<file path="src/rtl/tt_microtile_pwm_bank.sv">
// Bank of CHANNELS PWM outputs driven from the 8-bit ui_in command bus.
// Duty writes land in shadow registers and are committed at each period boundary.
module tt_microtile_pwm_bank #(
    parameter int CHANNELS = 4,
    parameter int WIDTH    = 4,
    parameter int PRESCALE = 1
) (
    input  logic       clk,
    input  logic       rst,
    input  logic [7:0] ui_in,
    output logic [7:0] uo_out
);

    localparam logic [7:0]       PSC_LAST = 8'(PRESCALE - 1);
    localparam logic [WIDTH-1:0] CNT_LAST = '1;

    logic [7:0]          s1_q, s1_d;
    logic [7:0]          s2_q, s2_d;
    logic                s3_q, s3_d;
    logic [7:0]          psc_q, psc_d;
    logic [WIDTH-1:0]    cnt_q, cnt_d;
    logic [WIDTH-1:0]    shadow_q [CHANNELS];
    logic [WIDTH-1:0]    shadow_d [CHANNELS];
    logic [WIDTH-1:0]    active_q [CHANNELS];
    logic [WIDTH-1:0]    active_d [CHANNELS];
    logic [CHANNELS-1:0] pwm_q, pwm_d;
    logic                mark_q, mark_d;

    logic                wr;
    logic [2:0]          wr_idx;
    logic [WIDTH-1:0]    wr_duty;
    logic                tick;
    logic                boundary;

    // ui_in is asynchronous; bit 7 gets a third stage so its rising edge can be detected
    always_comb begin
        s1_d    = ui_in;
        s2_d    = s1_q;
        s3_d    = s2_q[7];
        wr      = s2_q[7] & ~s3_q;
        wr_idx  = s2_q[6:4];
        wr_duty = s2_q[WIDTH-1:0];
    end

    always_comb begin
        tick     = (psc_q == PSC_LAST);
        psc_d    = tick ? 8'd0 : psc_q + 8'd1;
        cnt_d    = tick ? cnt_q + WIDTH'(1) : cnt_q;
        boundary = tick && (cnt_q == CNT_LAST);
        mark_d   = (cnt_q == '0) && (psc_q == 8'd0);
    end

    // Out-of-range indices match no channel, so such writes fall away naturally
    always_comb begin
        for (int c = 0; c < CHANNELS; c++) begin
            shadow_d[c] = shadow_q[c];
            active_d[c] = active_q[c];
            pwm_d[c]    = (cnt_q < active_q[c]);
            if (wr && (wr_idx == 3'(c))) begin
                shadow_d[c] = wr_duty;
            end
            if (boundary) begin
                active_d[c] = shadow_q[c];
            end
        end
    end

    always_ff @(posedge clk or posedge rst) begin
        if (rst) begin
            s1_q   <= 8'h00;
            s2_q   <= 8'h00;
            s3_q   <= 1'b0;
            psc_q  <= 8'd0;
            cnt_q  <= '0;
            pwm_q  <= '0;
            mark_q <= 1'b0;
            for (int c = 0; c < CHANNELS; c++) begin
                shadow_q[c] <= '0;
                active_q[c] <= '0;
            end
        end else begin
            s1_q   <= s1_d;
            s2_q   <= s2_d;
            s3_q   <= s3_d;
            psc_q  <= psc_d;
            cnt_q  <= cnt_d;
            pwm_q  <= pwm_d;
            mark_q <= mark_d;
            for (int c = 0; c < CHANNELS; c++) begin
                shadow_q[c] <= shadow_d[c];
                active_q[c] <= active_d[c];
            end
        end
    end

    always_comb begin
        uo_out                 = 8'h00;
        uo_out[CHANNELS-1:0]   = pwm_q;
        uo_out[7]              = mark_q;
    end

endmodule

</file>
<file path="config.mk">
export PLATFORM = asap7
export DESIGN_NAME = tt_microtile_pwm_bank
export DESIGN_NICKNAME = d
export VERILOG_FILES = /design/src/rtl/tt_microtile_pwm_bank.sv
export SDC_FILE = /design/constraint.sdc
export NUM_CORES = 1
export LEC_CHECK = 0
export ABC_AREA = 1
export BUFFER_PORTS_ARGS = -buffer_cell BUFx2_ASAP7_75t_R
export CAP_MARGIN = 20
export CORE_UTILIZATION = 54
export CORNER = WC
export CTS_CLUSTER_SIZE = 14
export DETAILED_ROUTE_END_ITERATION = 10
export PLACE_DENSITY = 0.77
export SLEW_MARGIN = 20
export SYNTH_ARGS = -nofsm -noshare
export SYNTH_HDL_FRONTEND = slang
export SYNTH_SLANG_ARGS = --single-unit
</file>
<file path="constraint.sdc">
# times in ps, capacitances in fF
create_clock -name clk -period 305 [get_ports clk]
set_input_delay 15.25 -clock clk [delete_from_list [all_inputs] [get_ports clk]]
set_output_delay 15.25 -clock clk [all_outputs]
set_load 10 [all_outputs]
</file>
==> run summary, run 1 <==
GR Layer Usage M4: 0.02515
max_cap viols: 0
most frequent cell after synthesis: DFFASRHQNx1
leading area contributor after synthesis: DFFASRHQNx1
WP data required: 368 ps
XOR/XNOR Fraction of Synth Area: 0.05312
maximum clock path buffer count: 2
Yosys cell types: 27
H-tree depth: 3
adder-cell area share of the yosys netlist: 0.02318
Slew Limit Fails: 0
final hold vios: 0
gpl congestion: 0.5469
IO buf count: 14
Rel. slew slack: 0.4136
synth cell count leaders: DFFASRHQNx1, OAI21x1, INVx1
reg-to-reg startpoint: psc_q[4]
final worst slack: -20.29 ps
violated checks: negative setup slack
Hold Path Class: in -> reg
vias in the first global route: 2790
sequential share of the synthesized area: 0.5525
Crit Path Max Fanout: 8
Final Cycle Share: 1.067
yosys warns: 1
clk slew on worst S/H paths: 57 ps
GR Overflow Total: 0
Cell Area, Synth: 45.29 um^2
routing usage on M2: 0.1465
largest family of logic cells by synthesized area: compound AO/OA/AOI/OAI gates
worst skew pair latency: 96 ps
Final nets: 441
total CTS buffers: 9
Synth-to-Final Area Change: 28.01%
simple-gate portion of the synthesized area: 0.1185
Worst Path Class, Setup: reg -> reg
Yosys top cell area share: 0.5525
fin crit period: 325.3 ps
CP max stage cell: DFFASRHQNx1
min-delay src: ui_in[3]
Leakage: 0.5633 uW
TritonCTS clock tree: built
Final HPWL DP: 466.8 um
status: finished with violations
Critical path origin: psc_q[4]
DR iter-0 viols: 66
n_diodes: 0
drt pass-1 iters: 3
Area contributors post-synth: DFFASRHQNx1, OAI21x1, INVx1
flops & latches, synth: 66
All-Layer GR Usage: 0.07513
antenna viol nets, final: 0
Worst-Margin Slew: 187.6 ps
IO Count: 18
DR vias: 2754
CORE AREA: 81.31 um^2
routed length per instance: 1.355 um
Min Hold Slack: 13.53 ps
Final Util: 0.7129
Compound-Gate Fraction of Synth Area: 0.1693
CP Cell Sequence: NAND2x1, NOR2x1, NAND2x2, BUFx6f, OAI21x1, OAI21x1
Main synth FF type: DFFASRHQNx1
Syn Area/Cell: 0.1623 um^2
Worst VDD drop: 2.636 mV
Worst Clk Skew: 10.03 ps
FMAX: 3.074 GHz
cell mode on critical path: OAI21x1
asr flop ratio synth: 1.000
Power Density: 7804 nW/um^2
RSZ-0062 raised after global routing: true
Layout fillers: 387
final setup TNS: -302.8 ps
Worst Path Arrival: 388 ps
Die X: 11.16 um
crit-path max cell delay: 111 ps
first-pass GRT wire length: 1195 um
most used routing layer: M3
die height: 11.16 um
Mapped Cells: 279
critical path capture point type: flop
clk sinks: 66
CTS Root Cell: BUFx2
Worst Setup Start Kind: flop
Avg Vias per Cell: 5.486
final WL: 680 um
total die area: 124.5 um^2
ratio of cells with drive above 1 in the final layout: 0.3394
routing usage on M3: 0.1706
final setup vio count: 21
initial cell density of the core: 0.5569
Placement Rows: 33
largest net degree at the start of global routing: 28
DRC viols: 0
## cell families after synthesis
family | count (synthesis)
AO/OA/AOI/OAI | 68
XOR/XNOR | 15
adder cells (fa/ha/maj) | 8
buffers and inverters | 64
flip-flops | 66
other | 2
AND/OR/NAND/NOR | 56
## path summary, 6_finish.rpt
| path | to | slack, ps | cells past startpoint |
|---|---|---|---|
| max | active_q[3] | -20 | 6 |
| min | s1_q[3] | 14 | 5 |
| max reg2reg | active_q[3] | -20 | 6 |
| min reg2reg | s2_q[6] | 59 | 1 |
| max in group asynchronous | pwm_q[1] | 182 | 6 |
| min in group asynchronous | shadow_q[2] | 24 | 6 |
## critical path: cells and delay by family, from the launching register on
family                 cells  cell delay [ps]
buffers and inverters      1               40
DFF                        1              111
AOI/OAI and AO/OA          2               34
and+or+nand+nor            3              104
## report_power, final
| group | internal, uW | total [uW] | switching, uW |
|---|---|---|---|
| Sequential | 189 | 207 | 18.0 |
| Clock | 61.4 | 137 | 75.8 |
| Combinational | 43.1 | 108 | 64.6 |
## metrics by stage
| stage | area, um^2 | power, uW | setup slack [ps] | std cells |
|---|---|---|---|---|
| CTS | 57.45 | 452.3 | -11.83 | 500 |
| finish | 57.97 | 452.4 | -20.29 | 502 |
| detailed placement | 52.60 | 313.7 | -6.744 | 445 |
| global route | 57.97 | 468.3 | -32.47 | 502 |
| floorplan | 48.46 | 298.4 | -38.09 | 346 |
| global placement | 52.60 | 311.4 | -3.342 | 445 |
## placed cells by master, fill, tap and decap left out, types with 4 or more instances in the layout
cell type / n
BUFx2: 85
DFFASRHQNx1: 66
TIEHIx1: 66
OAI21x1: 54
INVx1: 46
NAND2x1: 17
NOR2x1: 15
XOR2x2: 12
AO21x1: 9
MAJx2: 8
BUFx6f: 7
NAND2x2: 5
AOI21x1: 5
NOR2x2: 4
INVx3: 4
OR4x1: 4
## final cells by class
cell class | count | area, um^2 | area share
clock inverters | 4 | 0.3645 | 0.006288
multi-input cells | 147 | 17.15 | 0.2958
repair buffers | 86 | 6.823 | 0.1177
clock buffers | 12 | 1.268 | 0.02188
well taps | 66 | 1.925 | 0.03320
tie cells | 69 | 3.018 | 0.05206
inverters | 52 | 2.406 | 0.04150
flip-flops and latches | 66 | 25.02 | 0.4316
## per-layer routing
| metal | part of all wire | wire length [um] |
|---|---|---|
| M2 | 0.36 | 245 |
| M6 | 0 | 0 |
| M7 | 0 | 0 |
| M4 | 0.057 | 39 |
| M5 | 0.018 | 12 |
| M3 | 0.56 | 383 |
## timing repair
action,in CTS,in global routing
gates cloned,1,0
endpoints found under the setup margin,24,31
hold buffers,36,0
pin swaps,4,3
setup buffers,2,2
endpoints found under the hold margin,35,0
gates resized for setup,7,9
## state kept, by name, summed over array words and instances, names as in the netlist
register and cells:
cnt_q 4, active_q 16, s3_q 1, pwm_q 4
s2_q 8, mark_q 1, s1_q 8, psc_q 8
shadow_q 16
(Power assumes the default switching activity.)
==> inputs of run 2 (changes only) <==
--- a/config.mk
+++ b/config.mk
@@ -8,11 +8,14 @@
 export ABC_AREA = 1
 export BUFFER_PORTS_ARGS = -buffer_cell BUFx2_ASAP7_75t_R
 export CAP_MARGIN = 20
-export CORE_UTILIZATION = 54
+export CELL_PAD_IN_SITES_DETAIL_PLACEMENT = 0
+export CELL_PAD_IN_SITES_GLOBAL_PLACEMENT = 2
+export CORE_UTILIZATION = 39
 export CORNER = WC
 export CTS_CLUSTER_SIZE = 14
 export DETAILED_ROUTE_END_ITERATION = 10
-export PLACE_DENSITY = 0.77
+export PLACE_DENSITY_LB_ADDON = 0.1
+export SKIP_CTS_REPAIR_TIMING = 1
 export SLEW_MARGIN = 20
 export SYNTH_ARGS = -nofsm -noshare
 export SYNTH_HDL_FRONTEND = slang
==> run 2 against run 1 <==
  * The run still ends with negative setup slack unresolved
  * Sequential power about the same
  * Die area up 31%
  * Fmax up 2.9%
  * Routed wire length up 1.9%
  * Register-to-register slack better by 9 ps
  * Non-clock buffer count down 4
  * First-iteration DRC count down 11%
  * Final cell count up 1.4%
  * Clock power up 7%
  * Core utilization down 20 points
  * Global-route usage down 2.1 points
  * Flip-flop and latch count unchanged
  * Critical endpoint is now psc_q[6]
==> run summary, run 2 (synthesis results as in run 1) <==
worst flop-to-flop path endpoint: psc_q[6]
Crit Path Max Fanout: 4 (-4)
routing usage on M3: 0.1061 (-0.06451)
violated checks: negative setup slack
CORE AREA: 113.2 um^2 (+39%)
sw frac: 0.3336 (-0.01655)
Power Density: 8015 nW/um^2 (+2.7%)
reg-to-reg startpoint: psc_q[0]
Min Hold Slack: 1.356 ps (-12.17 ps)
most frequent cells in the layout: BUFx2, DFFASRHQNx1, TIEHIx1
path depth of the worst reg2reg path: 5 (-1)
routing usage on M2: 0.1167 (-0.02979)
P_int: 307.4 uW (+4.8%)
Final nets: 437 (-0.91%)
Slew Limit Fails: 0 (unchanged)
vias in the first global route: 2435 (-13%)
final hold vios: 0 (unchanged)
Worst Path Class, Setup: reg -> reg
gpl congestion: 0.5055 (-7.6%)
first-pass GRT wire length: 1101 um (-7.9%)
TritonCTS clock tree: built
Comb pwr share: 0.231 (-0.008)
status: finished with violations
DR iter-0 viols: 59 (-11%)
DRC viols: 0 (unchanged)
most used routing layer: M2
Leakage: 0.5490 uW (-2.5%)
All-Layer GR Usage: 0.05374 (-0.02139)
CTS Root Cell: BUFx4
most common cell after layout, fill and taps aside: BUFx2
GR Overflow Total: 0 (unchanged)
Hold Path Class: in -> async
fin crit period: 316.1 ps (-9.205 ps)
n_diodes: 0 (unchanged)
initial cell density of the core: 0.4002 (-0.1567)
Rel. slew slack: 0.6154 (+0.2017)
drt pass-1 iters: 3 (unchanged)
Placement Rows: 39 (+18%)
r2r setup slk: -11 ps (+9 ps)
clk slew on worst S/H paths: 32 ps (-25 ps)
Worst Setup Start Kind: flop
P_sw: 154.1 uW (-2.7%)
critical path capture point type: flop
ratio of cells with drive above 1 in the final layout: 0.3248 (-0.01462)
Worst Clk Skew: 5.652 ps (-4.382 ps)
antenna viol nets, final: 0 (unchanged)
Avg Vias per Cell: 5.216 (-4.9%)
Worst VDD drop: 3.960 mV (+50%)
Clock Power Share: 0.319 (+0.016)
routed length per instance: 1.361 um (+0.51%)
final setup vio count: 23 (+9.5%)
maximum clock path buffer count: 2 (unchanged)
total die area: 163.2 um^2 (+31%)
dpl ws: -16.96 ps (-10.22 ps)
max_cap viols: 0 (unchanged)
Critical path origin: psc_q[0]
Sequential Power Share: 0.450 (-0.008)
die height: 12.78 um (+15%)
GR Layer Usage M4: 0.01943 (-0.005715)
largest net degree at the start of global routing: 29 (+3.6%)
Final HPWL DP: 500 um (+7.1%)
final worst slack: -11.09 ps (+9.205 ps)
Worst-Margin Slew: 123.1 ps (-64.55 ps)
H-tree depth: 3 (unchanged)
clk sinks: 66 (unchanged)
DR vias: 2655 (-3.6%)
worst setup path end: psc_q[6]
worst skew pair latency: 91 ps (-6 ps)
FMAX: 3.164 GHz (+2.9%)
Final Cycle Share: 1.036 (-0.03018)
IO buf count: 14 (unchanged)
RSZ-0062 raised after global routing: true
Worst Path Arrival: 377 ps (-11 ps)
IO Count: 18 (unchanged)
biggest regs: active_q (16), shadow_q (16)
Synth-to-Final Area Change: 27.30%
Die X: 12.78 um (+15%)
total CTS buffers: 9 (unchanged)
final WL: 693 um (+1.9%)
WP data required: 366 ps (-2 ps)
run 2: worst min-delay path by stage:
| stage | endpoint | slack, ps | depth (start not counted) |
|---|---|---|---|
| floorplan | s1_q[0] | -4 | 0 |
| global placement | s1_q[2] | 22 | 1 |
| detailed placement | s1_q[7] | 22 | 1 |
| CTS | s1_q[3] | -81 | 1 |
| global route | active_q[8] | 0.08 | 4 |
| finish | active_q[8] | 1 | 4 |
run 2: layout make-up:
type                       instances  area [um^2]
clock inverter                     3       0.2479
fill                             611        55.51
clock buffer                      12        1.502
timing repair buffer              82        6.401
multi-input combinational        147        16.78
sequential                        66        25.02
inverter                          52        2.406
tie                               69        3.018
tap                               78        2.274
run 2: per-stage QoR:
stage	util	total power, uW	setup TNS (ps)	cells	cell area, um^2
floorplan	-	298.4	-548.8	346	48.46
global placement	0.4682	312.9	-199.3	458	52.98
detailed placement	0.4682	314.1	-286.4	458	52.98
CTS	0.4837	459.3	-371.4	473	54.73
global route	0.5095	479.4	-407.7	509	57.65
finish	0.5095	462.1	-183.6	509	57.65
run 2: metal layers:
| metal | wire (um) | part of all wire |
|---|---|---|
| M7 | 0 | 0 |
| M6 | 0 | 0 |
| M5 | 14 | 0.020 |
| M4 | 32 | 0.046 |
| M3 | 360 | 0.52 |
| M2 | 286 | 0.41 |
run 2: critical path, stage by stage (launching register included):
cell,delay [ps]
DFFASRHQNx1,99
BUFx2,40
NOR2x1,32
NAND3x1,45
NOR2x1,25
XNOR2x2,45
run 2: power by group through the flow:
stage          registers, uW  clock network [uW]  logic, uW
6_report                 208                 147        107
5_1_grt                  210                 156        114
4_1_cts                  208                 149        102
3_5_place_dp             212                   0        102
3_3_place_gp             212                   0        101
2_1_floorplan            210                   0       88.5
==> inputs of run 3 (changes only) <==
--- a/config.mk
+++ b/config.mk
@@ -8,9 +8,9 @@
 export ABC_AREA = 1
 export BUFFER_PORTS_ARGS = -buffer_cell BUFx2_ASAP7_75t_R
 export CAP_MARGIN = 20
-export CELL_PAD_IN_SITES_DETAIL_PLACEMENT = 0
-export CELL_PAD_IN_SITES_GLOBAL_PLACEMENT = 2
-export CORE_UTILIZATION = 39
+export CELL_PAD_IN_SITES_DETAIL_PLACEMENT = 1
+export CELL_PAD_IN_SITES_GLOBAL_PLACEMENT = 1
+export CORE_UTILIZATION = 46
 export CORNER = WC
 export CTS_CLUSTER_SIZE = 14
 export DETAILED_ROUTE_END_ITERATION = 10
==> run 3 against run 2 <==
  * The flow still finishes with violations (negative setup slack)
  * First-iteration DRC count grew 19%
  * Sequential share of layout area decreased by 0.36 points
  * Flip-flop and latch count unchanged
  * Cell area grew 0.83%
  * Routed wire length up 18%
  * Fmax about the same
  * Worst setup slack improved by 0.062 ps
  * Non-clock buffer count grew 5
  * Critical path depth up 1
  * Via count is 5.5% higher
  * Clock-buffer cell count rose by 2
  * Register-to-register slack about the same
  * Largest cell class unchanged
  * Largest power group unchanged
==> run summary, run 3 (synthesis results as in run 1) <==
Worst Setup Start Kind: flop
Layout fillers: 703 (+15%)
Final HPWL DP: 546.3 um (+9.3%)
All-Layer GR Usage: 0.06957 (+0.01583)
Final nets: 442 (+1.1%)
Worst Path Arrival: 380 ps (+2 ps)
n_diodes: 0 (unchanged)
CTS Root Cell: BUFx2
worst skew pair latency: 97 ps (+6 ps)
max_cap viols: 0 (unchanged)
ratio of cells with drive above 1 in the final layout: 0.3387 (+0.01385)
fin crit period: 316.0 ps (-0.06170 ps)
Worst Clk Skew: 8.567 ps (+2.915 ps)
maximum clock path buffer count: 2 (unchanged)
IO buf count: 14 (unchanged)
Register Area: 25.02 um^2 (unchanged)
gpl congestion: 0.5046 (-0.18%)
TritonCTS clock tree: built
Placement Rows: 36 (-7.7%)
clk sinks: 66 (unchanged)
RSZ-0062 raised after global routing: true
IO Count: 18 (unchanged)
Slew Limit Fails: 0 (unchanged)
total CTS buffers: 9 (unchanged)
Die X: 11.92 um (-6.7%)
total die area: 142.1 um^2 (-13%)
routed length per instance: 1.609 um (+18%)
most frequent cells in the layout: BUFx2, DFFASRHQNx1, TIEHIx1
die height: 11.92 um (-6.7%)
final hold vios: 0 (unchanged)
vias in the first global route: 2679 (+10%)
status: finished with violations
violated checks: negative setup slack
Avg Vias per Cell: 5.501 (+5.5%)
first-pass GRT wire length: 1215 um (+10%)
Worst-Margin Slew: 150.5 ps (+27.38 ps)
antenna viol nets, final: 0 (unchanged)
final WL: 819 um (+18%)
DR iter-0 viols: 70 (+19%)
Hold Path Class: in -> reg
clk slew on worst S/H paths: 52 ps (+20 ps)
initial cell density of the core: 0.4715 (+0.07126)
DRC viols: 0 (unchanged)
WP data required: 369 ps (+2 ps)
post-route design area: 58.13 um^2 (+0.83%)
Synth-to-Final Area Change: 28.37%
largest net degree at the start of global routing: 31 (+6.9%)
Rel. slew slack: 0.5298 (-0.08557)
final worst slack: -11.02 ps (+0.06170 ps)
critical path capture point type: flop
DR vias: 2800 (+5.5%)
Crit Path Max Fanout: 8 (+4)
FMAX: 3.164 GHz (about the same)
final setup TNS: -146.7 ps (+36.89 ps)
H-tree depth: 3 (unchanged)
CORE AREA: 96.05 um^2 (-15%)
final setup vio count: 18 (-22%)
GR Overflow Total: 0 (unchanged)
Final Cycle Share: 1.036 (about the same)
footprint of the multi-input gates: 17.03 um^2 (+1.5%)
Leakage: 0.5610 uW (+2.2%)
Worst Path Class, Setup: reg -> reg
Post-DP Area: 52.97 um^2 (about the same)
drt pass-1 iters: 2 (-1)
Power Density: 7890 nW/um^2 (-1.6%)
biggest regs: active_q (16), shadow_q (16)
most common cell after layout, fill and taps aside: BUFx2
Worst VDD drop: 2.931 mV (-26%)
-- run 3: cell count changes in the layout (fill, tap and decap cells not counted), moves of 2 or more --
cell    delta
BUFx2     +14
BUFx4      -9
NOR2x1     -3
NOR2x2     +3
BUFx10     +2
-- run 3: through the flow --
stage	worst slack, ps	hold WS [ps]	power, uW	util	std cells
2_1_floorplan	-38.09	-3.607	298.4	-	346
3_3_place_gp	-10.09	22.03	312.6	0.5515	453
3_5_place_dp	-20.64	22.14	315.1	0.5515	453
4_1_cts	-30.33	-94.59	455.4	0.5692	469
5_1_grt	-24.90	6.849	476.0	0.6052	509
6_report	-11.02	17.33	458.7	0.6052	509
-- run 3: path summary, 6_finish.rpt --
check / startpoint / to / slack, ps / depth (start not counted)
worst max register to register: psc_q[0] / active_q[9] / -11 / 6
worst max-delay path: psc_q[0] / active_q[9] / -11 / 6
worst min-delay path: ui_in[3] / s1_q[3] / 17 / 5
min in group asynchronous: rst / active_q[3] / 31 / 6
worst min register to register: s1_q[7] / s2_q[7] / 60 / 1
max in group asynchronous: rst / psc_q[6] / 145 / 7
-- run 3: routing by layer --
layer,vias to the layer above,global-route usage,wire length [um]
M7,-,0,0
M6,0,0,0
M5,0,0.02306,16
M4,14,0.02342,44
M3,87,0.1497,450
M2,1600,0.1433,308
M1,1099,-,-
-- run 3: final cells by class --
cell class              instances  area share
well taps                      72     0.03612
repair buffers                 87      0.1181
inverters                      52     0.04113
clock inverters                 2    0.002759
tie cells                      69     0.05192
clock buffers                  14     0.02659
flip-flops and latches         66      0.4304
multi-input cells             147      0.2930
-- run 3: critical path, cell delays in order (launching register included) --
cell         delay (ps)
DFFASRHQNx1         106
NAND2x1              36
NOR2x1               32
NAND2x2              34
BUFx6f               42
OAI21x1              19
OAI21x1              14
-- run 3: report_power, final --
| part | internal [uW] | switching (uW) |
|---|---|---|
| Combinational | 42.9 | 65.6 |
| Clock | 70.9 | 71.3 |
| Sequential | 189 | 18.4 |
| Total | 303 | 155 |
